<file path="config.mk">
export PLATFORM = ihp-sg13g2
export DESIGN_NAME = fft_result_readout_seq
export DESIGN_NICKNAME = d
export VERILOG_FILES = /design/src/rtl/fft_result_readout_seq.sv
export SDC_FILE = /design/constraint.sdc
export NUM_CORES = 1
export LEC_CHECK = 0
export BUFFER_PORTS_ARGS = -buffer_cell sg13g2_buf_2
export CAP_MARGIN = 20
export CORE_AREA = 25 25 88 91
export DETAILED_ROUTE_END_ITERATION = 8
export DIE_AREA = 0 0 113 116
export GPL_TIMING_DRIVEN = 0
export PLACE_DENSITY_LB_ADDON = 0.1
export SYNTH_ARGS = -nofsm -noshare
export SYNTH_HDL_FRONTEND = slang
export SYNTH_SLANG_ARGS = --single-unit
</file>
<file path="constraint.sdc">
create_clock -name clk -period 1.85 [get_ports clk]
set_clock_uncertainty 0.2 [all_clocks]
set_input_delay 0.37 -clock clk [delete_from_list [all_inputs] [get_ports clk]]
set_output_delay 0.37 -clock clk [all_outputs]
set_load 0.005 [all_outputs]
</file>
<file path="src/rtl/fft_result_readout_seq.sv">
// Readout sequencer for the FFT result mux: steps mux_sel through one frame in linear or
// bit-reversed order, captures each selected word and streams it out over valid/ready.
module fft_result_readout_seq #(
    parameter int DATA_LENGTH = 8,
    parameter int NUM_WORDS   = 64,
    parameter int SEL_WIDTH   = 7,
    parameter int BITREV      = 0
) (
    input  logic                   clk,
    input  logic                   rst,
    input  logic                   start,
    input  logic                   abort,
    output logic [SEL_WIDTH-1:0]   mux_sel,
    input  logic [DATA_LENGTH-1:0] mux_data,
    output logic [DATA_LENGTH-1:0] out_data,
    output logic [5:0]             out_index,
    output logic                   out_valid,
    input  logic                   out_ready,
    output logic                   out_last,
    output logic                   busy,
    output logic                   done
);

    localparam int IDX_W = $clog2(NUM_WORDS);
    localparam logic [IDX_W-1:0] IDX_MAX = IDX_W'(NUM_WORDS - 1);

    typedef enum logic [1:0] {
        S_IDLE,
        S_LOAD,
        S_OUT,
        S_DONE
    } state_t;

    state_t                 state_q, state_d;
    logic [IDX_W-1:0]       idx_q, idx_d;
    logic [SEL_WIDTH-1:0]   sel_q, sel_d;
    logic [DATA_LENGTH-1:0] data_q, data_d;
    logic [5:0]             index_q, index_d;
    logic                   valid_q, valid_d;
    logic                   last_q, last_d;

    // Mux select for a linear word index: identity, or bit-reversed within IDX_W bits.
    function automatic logic [SEL_WIDTH-1:0] sel_of(input logic [IDX_W-1:0] i);
        logic [IDX_W-1:0] r;
        r = i;
        if (BITREV != 0) begin
            for (int b = 0; b < IDX_W; b++) r[b] = i[IDX_W-1-b];
        end
        return SEL_WIDTH'(r);
    endfunction

    always_comb begin
        // NOTE: every signal assigned here gets a hold default first, so no path can infer a latch.
        state_d = state_q;
        idx_d   = idx_q;
        sel_d   = sel_q;
        data_d  = data_q;
        index_d = index_q;
        valid_d = valid_q;
        last_d  = last_q;

        unique case (state_q)
            S_IDLE: begin
                if (start) begin
                    idx_d   = '0;
                    sel_d   = sel_of('0);
                    state_d = S_LOAD;
                end
            end
            S_LOAD: begin
                if (abort) begin
                    state_d = S_IDLE;
                end else begin
                    data_d  = mux_data;
                    index_d = 6'(idx_q);
                    valid_d = 1'b1;
                    last_d  = (idx_q == IDX_MAX);
                    state_d = S_OUT;
                end
            end
            S_OUT: begin
                // Abort wins over a handshake arriving in the same cycle.
                if (abort) begin
                    valid_d = 1'b0;
                    last_d  = 1'b0;
                    state_d = S_IDLE;
                end else if (valid_q && out_ready) begin
                    valid_d = 1'b0;
                    last_d  = 1'b0;
                    if (idx_q == IDX_MAX) begin
                        state_d = S_DONE;
                    end else begin
                        idx_d   = idx_q + 1'b1;
                        sel_d   = sel_of(idx_q + 1'b1);
                        state_d = S_LOAD;
                    end
                end
            end
            S_DONE: begin
                state_d = S_IDLE;
            end
            default: begin
                state_d = S_IDLE;
            end
        endcase
    end

    // NOTE: state registers use non-blocking assignments and clear asynchronously on rst.
    always_ff @(posedge clk or posedge rst) begin
        if (rst) begin
            state_q <= S_IDLE;
            idx_q   <= '0;
            sel_q   <= '0;
            data_q  <= '0;
            index_q <= '0;
            valid_q <= 1'b0;
            last_q  <= 1'b0;
        end else begin
            state_q <= state_d;
            idx_q   <= idx_d;
            sel_q   <= sel_d;
            data_q  <= data_d;
            index_q <= index_d;
            valid_q <= valid_d;
            last_q  <= last_d;
        end
    end

    assign mux_sel   = sel_q;
    assign out_data  = data_q;
    assign out_index = index_q;
    assign out_valid = valid_q;
    assign out_last  = last_q;
    assign busy      = (state_q == S_LOAD) || (state_q == S_OUT);
    assign done      = (state_q == S_DONE);

endmodule

</file>
### After elaboration in Yosys (flattened, before gate mapping)

Index checks and enable logic that the tools add are counted.
Widths: inputs -> output; s select.

| cells by class | value |
|---|---|
| add/subtract/negate cells | 1 |
| eq/ne operators | 10 |
| mux-type cells | 22 |
| bitwise gates (word level) | 1 |
| reduce and logical (&&, ||, !) cells | 9 |

Operator list:

| operator | number |
|---|---|
| $mux 7 | 4 |
| $mux 6 | 4 |
| $pmux 7 s2 | 1 |
| $pmux 6 s2 | 1 |
| $mux 2 | 5 |
| $ne 2x2->1 const B | 5 |
| $pmux 2 s4 | 1 |
| $add 6x1->6 const B | 1 |
| $eq 6x6->1 const B | 1 |
| $reduce_and 5->1 | 1 |
| $eq 2x2->1 const B | 2 |
| $mux 1 | 4 |
| $pmux 1 s2 | 2 |
| $reduce_and 2->1 | 2 |
| $reduce_bool 2->1 | 2 |
| $ne 3x3->1 const B | 1 |
| $reduce_and 3->1 | 1 |
| $eq 2x1->1 const B | 1 |
| $logic_not 2->1 | 1 |
| $logic_and 1x1->1 | 1 |
| $logic_or 1x1->1 | 1 |
| $not 1->1 | 1 |

| storage, ports and cells | value |
|---|---|
| flip-flop bits (word level) | 31 |
| input bits | 13 |
| output and inout port bits | 25 |

### Longest topological paths before layout

Gate-level depths: netlist of the first run.

| depth | value |
|---|---|
| depth after elaboration | 5 |
| mapped depth | 6 |
| gate-level depth less buffers | 4 |

### Least setup slack after synthesis of the first run

OpenSTA, ideal clock, no wires.

| timing | value |
|---|---|
| path kind | input to register |
| start | input port abort |
| end | register sel_q[5], in the netlist mux_sel[5] |
| library setup time | 124 ps |
| data arrival time | 879 ps |
| slack | 648 ps |
| stages on the path | 5 |
| path buffers | 1 |
| cell sequence | buf_8 nor2b_2 and3_1 nand4_1 a21oi_1 |

| between the ends | value |
|---|---|
| longest elaborated chain between the ends | 2 |

RTL lines:

| item | RTL line | source |
|---|---|---|
| start, declared | 12 | `input logic abort,` |
| $ne 2x2->1 (no line) | n/a |  |
| $reduce_and 5->1 (no line) | n/a |  |
| end signal, assigned | 121 | `sel_q <= sel_d;` |
| end, declared | 36 | `logic [SEL_WIDTH-1:0] sel_q, sel_d;` |

No other way between the ends.
A chain may end at the register's enable or synchronous reset.

### Worst setup path in the final report of the first run

| timing | value |
|---|---|
| start | register state_q[0] |
| end | register data_q[0], in the netlist out_data[0] |

| between the ends | value |
|---|---|
| longest elaborated chain between the ends | 2 |

RTL lines:

| item | RTL line | source |
|---|---|---|
| start, declared | 34 | `state_t state_q, state_d;` |
| start signal, assigned | 119 | `state_q <= state_d;` |
| $eq 2x1->1 | 62 | `unique case (state_q)` |
| $reduce_and 2->1 (no line) | n/a |  |
| end signal, assigned | 122 | `data_q <= data_d;` |
| end, declared | 37 | `logic [DATA_LENGTH-1:0] data_q, data_d;` |

No other way between the ends.

==> impl_results.md, run 1 <==
* Sequential share of the synthesized area at 0.564
* Nets at 170
* Worst-path maximum fanout at 8
* WL Metal2 at 2200 um
* Yosys reg bits at 24
* Slowest stage delay, CP at 0.21 ns
* Mapped cell area at 2080 sq um
* Achievable Freq at 0.634 GHz
* Peak supply drop at 0.00323 V
* Setup Fix Bufs, Post-CTS at 0
* Synth Net Count at 119
* Clock Latency Late Sink at 0.19 ns
* Final min period at 1.58 ns
* Worst Path Required at 1.72 ns
* Period utilization at 0.852
* Slew headroom at 0.904
* Port buffer count at 35
* Core Area at 4010 sq um
* Synth Instances at 106
* Crit-path leading delay family: buffers and inverters
* Hold violation count in the final report at 0
* Vias/cell at 5.86
* Antenna Violating Nets Remaining at 0
* Netlist cell types at 24
* Final WS setup at 0.274 ns
* Clock sink count at 24
* Worst Max-Slew Pin Slew at 0.240 ns
* Initial cell density of the core at 0.520
* Number of setup violations in the final report at 0
* Initial antenna violation count at 0
* First-pass GRT wire length at 6210 um
* Die Area at 13100 sq um
* Maximum capacitance violations at 0
* Clock Tree Root: buf_2
* Tapcells at 0
* Largest net degree at the start of global routing at 9
* Die X at 113 um
* Vias in the first global route at 911
* Wirelength, routed at 4020 um
* Worst Path Buf+Inv at 4
* Crit end category: register
* Final hold slack at 0.118 ns
* RePlAce Congestion at 0.526
* Metal4 WL post-DR at 125 um
* Worst Hold Class: register to register
* CTS tree: done
* Final Slew Violations at 0
* Initial DRC Count at 66
* Worst-path cell chain: buf_8 > buf_1 > nand2b_2 > nor2_2 > buf_8 > buf_1 > mux2_1
* Status: completed
* Mapped Avg Cell Area at 19.7 sq um
* Max Root-Sink Buffers at 2
* YS warnings at 1
* Max-fanout violation count at 0
* Slowest CP cell: dfrbpq_1
* TNS Setup at 0 ns
* Cts bufs inserted at 5
* Leakage at 108 nW
* Final core occ at 0.627
* Area Growth Syn to Fin at 20.5%
* Die Height at 116 um
* GRT overflow at 0
* Pwr Density at 482 nW/um^2
* Vias at 908
* Startpoint Class: register
* DRC Markers at 0
* Share of layout cells above drive strength 1 at 0.335
* Metal3 routed wirelength at 1700 um
* CP arrival at 1.45 ns
* I/O pin count at 38
* CTS H-Tree Depth at 2
* All-Layer GR Usage at 0.0434
* CTS resizes at 0
* RSZ-0062 raised after global routing: no
* Hold Buf Count CTS at 0
* Drt first pass iters at 4
* Setup Crit Path Kind: register to register
* N_diodes at 0
* Site row count at 17
* DR WL/cell at 25.9 um
* Reg clk slew, reported paths at 0.07 ns
* DP Wirelength at 3310 um
* Dpl ws at 0.194 ns
[cell type report]
| type | count | area (sq um) |
|---|---|---|
| Clock buffer | 5 | 45.4 |
| Fill cell | 213 | 1500 |
| Multi-Input combinational cell | 70 | 780 |
| Sequential cell | 24 | 1180 |
| Tie cell | 1 | 7.26 |
| Buffer | 6 | 94.3 |
| Inverter | 5 | 27.2 |
| Timing Repair Buffer | 44 | 383 |
[synth_stat cells]
library cell	instances	area [sq um]
inv_1	5	27.2
dfrbpq_1	24	1180
mux2_1	9	163
o21ai_1	11	99.8
a22oi_1	3	32.5
nor2_2	1	10.9
nand4_1	4	43.5
nor2_1	6	43.5
nor2b_2	1	12.7
a21o_1	1	12.7
nand2_1	6	43.5
nand2b_2	1	14.5
nand3_1	8	72.6
buf_8	3	70.8
mux2_2	5	99.8
buf_2	1	9.07
and2_1	1	9.07
buf_1	2	14.5
nand2b_1	2	18.1
a21oi_1	7	63.5
tielo	1	7.26
and3_1	1	12.7
nor2b_1	2	18.1
nor3_1	1	9.07
[per-stage QoR]
stage                     cell area, sq um  total power, mW  std cells
after floorplan                       2080            0.972        106
after global placement                2400             1.07        141
after detailed placement              2470             1.08        150
after CTS                             2510             1.23        155
after global routing                  2510             1.27        155
final                                 2510             1.21        155
[worst paths after layout]
check,startpoint,to,slack (ns),cells past startpoint
min,out_last,out_last,0.12,2
min in group asynchronous,rst,out_data[7],0.32,3
max reg2reg,state_q[0],out_data[0],0.27,7
max,state_q[0],out_data[0],0.27,7
max in group asynchronous,rst,out_data[2],0.64,5
min reg2reg,out_last,out_last,0.12,2
[worst min-delay path, cell delays in order, from the launching register on]
cell	delay, ns
dfrbpq_1	0.20
o21ai_1	0.04
o21ai_1	0.05
[report_power, final]
| group | total (mW) | internal [mW] | switching [mW] |
|---|---|---|---|
| clock | 0.149 | 0.0541 | 0.0949 |
| combinational | 0.220 | 0.132 | 0.0876 |
| sequential | 0.843 | 0.810 | 0.0328 |
| total | 1.21 | 0.996 | 0.215 |
[flip-flops by register name (all words and copies together) (netlist names)]
name	cells
out_valid	1
out_index	6
state_q	2
out_data	8
out_last	1
mux_sel	6
[per-layer routing]
| metal | vias to the layer above | global-route usage | part of all wire |
|---|---|---|---|
| Metal5 | - | 0 | 0 |
| Metal2 | 400 | 0.113 | 0.55 |
| Metal1 | 486 | - | - |
| Metal3 | 22 | 0.0635 | 0.42 |
| Metal4 | 0 | 0.00176 | 0.031 |
[cell families (layout without fill, tap and decap cells)]
logic type,count (synthesis),count (layout),synth area share
compound gates,22,22,0.100
buf+inv,11,60,0.0583
flops,24,24,0.564
mux,14,14,0.126
other cells,1,1,0.00348
simple gates,34,34,0.148
[cell usage in the layout (no fill, tap or decap)]
cell	netlist	final
nand2b_1	2	2
nand2b_2	1	1
nor3_1	1	1
a21oi_1	7	7
tielo	1	1
nand3_1	8	8
o21ai_1	11	11
a21o_1	1	1
mux2_2	5	5
buf_1	2	11
buf_2	1	41
nor2_1	6	6
dfrbpq_1	24	24
nor2_2	1	1
nor2b_1	2	2
a22oi_1	3	3
nand4_1	4	4
and3_1	1	1
nand2_1	6	6
buf_8	3	3
nor2b_2	1	1
and2_1	1	1
mux2_1	9	9
inv_1	5	5
(Power assumes the default switching activity.)
==> inputs of run 2 (changes only) <==
--- a/config.mk
+++ b/config.mk
@@ -11,7 +11,9 @@
 export DETAILED_ROUTE_END_ITERATION = 8
 export DIE_AREA = 0 0 113 116
 export GPL_TIMING_DRIVEN = 0
+export HOLD_SLACK_MARGIN = 0.12
 export PLACE_DENSITY_LB_ADDON = 0.1
+export REMOVE_ABC_BUFFERS = 1
 export SYNTH_ARGS = -nofsm -noshare
 export SYNTH_HDL_FRONTEND = slang
 export SYNTH_SLANG_ARGS = --single-unit
==> constraint.sdc (replaced) <==
create_clock -name clk -period 1.85 [get_ports clk]
set_clock_uncertainty 0.2 [all_clocks]
set_input_delay 0.555 -clock clk [delete_from_list [all_inputs] [get_ports clk]]
set_output_delay 0.555 -clock clk [all_outputs]
set_load 0.005 [all_outputs]
==> run 2 against run 1 <==
First-iteration DRC count shrank 3.0%. Global-route usage is 0.15 points higher. Critical path depth is 3 lower. Worst setup slack worse by 0.071 ns. Cell count fell by 2.6%. Total power fell by 0.48%. Utilization down 1.9 points. Worst hold slack gained 0.0042 ns. Maximum frequency shrank 4.3%. Via count down 2.3%. Non-clock buffer count is 4 lower. Sequential cell count stayed put. Critical path type is now register to primary output. Highest routed layer unchanged.
==> impl_results.md, run 2 (synthesis gave the netlist of run 1 again) <==
* Peak supply drop at 0.00296 V
* TNS Setup at 0 ns
* Area Growth Syn to Fin at 16.8%
* Worst Hold Class: register to register
* RSZ-0062 raised after global routing: no
* Startpoint Class: register
* Clock Latency Late Sink at 0.21 ns
* CP arrival at 0.89 ns
* GRT overflow at 0
* Drt first pass iters at 4
* Port buffer count at 36
* CTS tree: done
* Worst-case reg-to-reg path depth at 5
* Vias/cell at 5.87
* CTS resizes at 0
* Setup Crit Path Kind: register to primary output
* Clock Tree Root: buf_2
* Hold Path Stages at 2
* All-Layer GR Usage at 0.0449
* Initial DRC Count at 64
* Fillers at 214
* Hold violation count in the final report at 0
* Worst Path Required at 1.09 ns
* Reg-to-reg slack, setup at 0.53 ns
* Nets at 166
* Initial cell density of the core at 0.520
* Vias in the first global route at 929
* Worst reg2reg startpoint: state_q[0]
* Largest net degree at the start of global routing at 9
* Reg2reg end: out_data[4]
* Post-route cell area at 2430 sq um
* Worst Max-Slew Pin Slew at 0.233 ns
* Die Area at 13100 sq um
* Hold_sp: out_last
* CTS H-Tree Depth at 2
* Dpl ws at 0.191 ns
* DP Wirelength at 3210 um
* Crit end category: primary output
* Max-fanout violation count at 0
* DRC Markers at 0
* Slew headroom at 0.907
* Reg clk slew, reported paths at 0.07 ns
* Status: completed
* Cts bufs inserted at 5
* Antenna Violating Nets Remaining at 0
* Max reg flops at 8
* Site row count at 17
* Worst-path maximum fanout at 8
* Achievable Freq at 0.607 GHz
* DR WL/cell at 26.4 um
* I/O pin count at 38
* Final hold slack at 0.122 ns
* Core Area at 4010 sq um
* Pwr Total at 1.21 mW
* Final min period at 1.65 ns
* RePlAce Congestion at 0.510
* Initial antenna violation count at 0
* Hold Buf Count CTS at 0
* Hold Path Sink: out_last
* Most common cell after layout, fill and taps aside: buf_2
* First-pass GRT wire length at 6300 um
* Share of layout cells above drive strength 1 at 0.325
* Max Root-Sink Buffers at 2
* Most frequent cells in the layout: buf_2, dfrbpq_1, o21ai_1, buf_1, mux2_1
* Post-DP Area at 2390 sq um
* Clock sink count at 24
* Setup Fix Bufs, Post-CTS at 0
* Leakage at 110 nW
* Die X at 113 um
* N_diodes at 0
* Period utilization at 0.890
* Final Slew Violations at 0
* Number of setup violations in the final report at 0
* Tapcells at 0
* Maximum capacitance violations at 0
* Pwr Density at 495 nW/um^2
* Vias at 887
* Wirelength, routed at 3980 um
* Worst setup path startpoint: state_q[0]
* Die Height at 116 um
* Final WS setup at 0.203 ns
==> run 2: power breakdown <==
part	switching [mW]	internal (mW)
clock network	0.103	0.0541
registers	0.0320	0.809
logic	0.0860	0.121
total	0.221	0.985
==> run 2: worst max-delay path by stage <==
stage                        endpoint  slack (ns)  depth (start not counted)
after floorplan            mux_sel[0]        0.48                          1
after global placement    out_data[4]        0.25                          3
after detailed placement  out_data[4]        0.19                          5
after CTS                        busy        0.19                          4
after global routing             busy        0.10                          4
final                            busy        0.20                          4
==> run 2: area by class of cell <==
cell class / count / area [sq um] / share of cell area
Sequential cell: 24 / 1180 / 0.483
Multi-Input combinational cell: 70 / 780 / 0.320
Timing Repair Buffer: 46 / 399 / 0.164
Clock buffer: 5 / 45.4 / 0.0186
Inverter: 5 / 27.2 / 0.0112
Tie cell: 1 / 7.26 / 0.00298
==> run 2: layer usage <==
metal	wire length (um)	global-route usage	vias up
Metal4	52	0	0
Metal1	-	-	480
Metal5	0	0	-
Metal3	1690	0.0638	9
Metal2	2230	0.121	398
==> run 2: critical path: stages (launching register included) <==
cell and delay (ns):
dfrbpq_1 0.21, buf_1 0.16, nand2b_1 0.17, nand2_1 0.07, buf_2 0.08
==> run 2: metrics by stage <==
step,cells,util
floorplan,100,-
global placement,136,0.578
detailed placement,146,0.596
CTS,151,0.607
global route,151,0.607
finish,151,0.607
==> inputs of run 3 (changes only) <==
--- a/config.mk
+++ b/config.mk
@@ -5,6 +5,7 @@
 export SDC_FILE = /design/constraint.sdc
 export NUM_CORES = 1
 export LEC_CHECK = 0
+export ABC_AREA = 1
 export BUFFER_PORTS_ARGS = -buffer_cell sg13g2_buf_2
 export CAP_MARGIN = 20
 export CORE_AREA = 25 25 88 91
==> run 3 against run 2 <==
Critical path type unchanged. Combinational power grew 96%. Global-route usage fell by 0.16 points. Maximum frequency rose by 1.5%. Largest power group unchanged. Cell count increased by 11%.
==> impl_results.md, run 3 <==
* Clock Latency Late Sink at 0.19 ns
* Final min period at 1.62 ns
* CTS tree: done
* Dpl ws at 0.213 ns
* Pwr Density at 614 nW/um^2
* Commonest cells in the netlist: dfrbpq_1, nand2_1, inv_1
* I/O pin count at 38
* CP arrival at 0.87 ns
* Setup Fix Bufs, Post-CTS at 0
* Antenna Violating Nets Remaining at 0
* Vias/cell at 5.27
* Synth area leader: dfrbpq_1
* First-pass GRT wire length at 6260 um
* Slowest stage delay, CP at 0.22 ns
* Port buffer count at 36
* Most common cell after layout, fill and taps aside: buf_2
* Vias at 886
* Die X at 113 um
* Crit path top cell by count: inv_1
* Vias in the first global route at 938
* Worst Hold Class: register to register
* Max reg flops at 8
* Worst Max-Slew Pin Slew at 0.265 ns
* Hold violation count in the final report at 0
* Drt first pass iters at 5
* Number of setup violations in the final report at 0
* Area Growth Syn to Fin at 21.6%
* Initial cell density of the core at 0.510
* Slowest CP cell: dfrbpq_1
* Period utilization at 0.877
* Yosys reg bits at 24
* Synth Instances at 120
* Worst-path maximum fanout at 7
* Final hold slack at 0.120 ns
* Die Area at 13100 sq um
* Site row count at 17
* Die Height at 116 um
* Top cell type's share of synthesized area at 0.575
* Nets at 183
* Most frequent cell after synthesis: dfrbpq_1
* RSZ-0062 raised after global routing: no
* CTS H-Tree Depth at 2
* Mapped cell area at 2040 sq um
* Share of layout cells above drive strength 1 at 0.286
* Max-fanout violation count at 0
* Final core occ at 0.620
* Mapped Avg Cell Area at 17.0 sq um
* YS warnings at 1
* Final WS setup at 0.227 ns
* RePlAce Congestion at 0.516
* Top_reg_cell synth: dfrbpq_1
* Most frequent cells in the layout: buf_2, dfrbpq_1, nand2_1, inv_1, nor2_1
* Peak supply drop at 0.00407 V
* Worst-path cell chain: inv_1 > nor2_2 > inv_1 > nand2b_1 > buf_2
* CTS resizes at 0
* Netlist cell types at 20
* Setup Crit Path Kind: register to primary output
* Clock sink count at 24
* Slew headroom at 0.894
* Initial DRC Count at 72
* All-Layer GR Usage at 0.0432
* Crit end category: primary output
* DR WL/cell at 23.5 um
* Sequential share of the synthesized area at 0.575
* Final Slew Violations at 0
* Worst Path Required at 1.09 ns
* Max Root-Sink Buffers at 2
* Core Area at 4010 sq um
* Status: completed
* Leakage at 106 nW
* Initial antenna violation count at 0
* Pwr Total at 1.53 mW
* Reg clk slew, reported paths at 0.07 ns
* Startpoint Class: register
* Tapcells at 0
* DP Wirelength at 3240 um
* Wirelength, routed at 3960 um
* Cts bufs inserted at 5
* GRT overflow at 0
* N_diodes at 0
* Achievable Freq at 0.616 GHz
* Clock Tree Root: buf_2
* Ranking of synthesized cells by area: dfrbpq_1, mux2_1, nand2_1, nor2_1, inv_1
* DRC Markers at 0
* Hold Buf Count CTS at 3
* Largest net degree at the start of global routing at 9
* Maximum capacitance violations at 0
## run 3: cell types whose count changed after synthesis, moves of 3 or more
cell,change
a22oi_1,-3
nand2_2,+3
a21oi_1,-4
buf_8,-3
nor2_1,+7
nor3_1,+3
mux2_2,-5
nand4_1,-4
nand2_1,+17
o21ai_1,-5
inv_1,+9
## run 3: layer usage
metal,wire length (um),global-route usage,vias up
Metal1,-,-,498
Metal2,2240,0.112,382
Metal3,1700,0.0655,6
Metal4,18,0,0
Metal5,0,0,-
## run 3: final timing paths
kind | slack, ns | end | depth (start not counted) | startpoint
setup / recovery | 0.23 | busy | 5 | state_q[1]
hold / removal | 0.12 | out_index[5] | 2 | out_index[5]
setup reg to reg | 0.55 | out_last | 8 | state_q[0]
hold reg to reg | 0.12 | out_index[5] | 2 | out_index[5]
max in group asynchronous | 0.45 | out_data[7] | 5 | rst
min in group asynchronous | 0.49 | state_q[1] | 3 | rst
## run 3: cells by family (layout without fill, tap and decap cells)
kind of cell / after synthesis / after routing / synth area share
compound gates: 9 / 9 / 0.0399
buf+inv: 18 / 66 / 0.0559
flops: 24 / 24 / 0.575
mux: 10 / 10 / 0.0887
other cells: 1 / 1 / 0.00355
simple gates: 58 / 58 / 0.237
## run 3: through the flow
| stage | cell area [sq um] | TNS (ns) | cells |
|---|---|---|---|
| after floorplan | 2010 | 0 | 117 |
| after global placement | 2340 | -0.0319 | 153 |
| after detailed placement | 2390 | 0 | 160 |
| after CTS | 2490 | 0 | 168 |
| after global routing | 2490 | 0 | 168 |
| final | 2490 | 0 | 168 |
## run 3: final cells by class
class,count,area [sq um]
clock buffers,5,45.4
fillers,224,1520
inverters,15,83.5
multi-input cells,77,748
flip-flops and latches,24,1180
tie cells,1,7.26
repair buffers,46,426
## run 3: report_power, final
group          internal (mW)  switching [mW]
Clock                 0.0541          0.0996
Sequential             0.904          0.0633
Combinational          0.205           0.200
## run 3: worst max-delay path: cells and delay by family, from the launching register on
kind	cells	cell delay [ns]
buffers and inverters	3	0.29
and+or+nand+nor	2	0.16
DFF	1	0.22
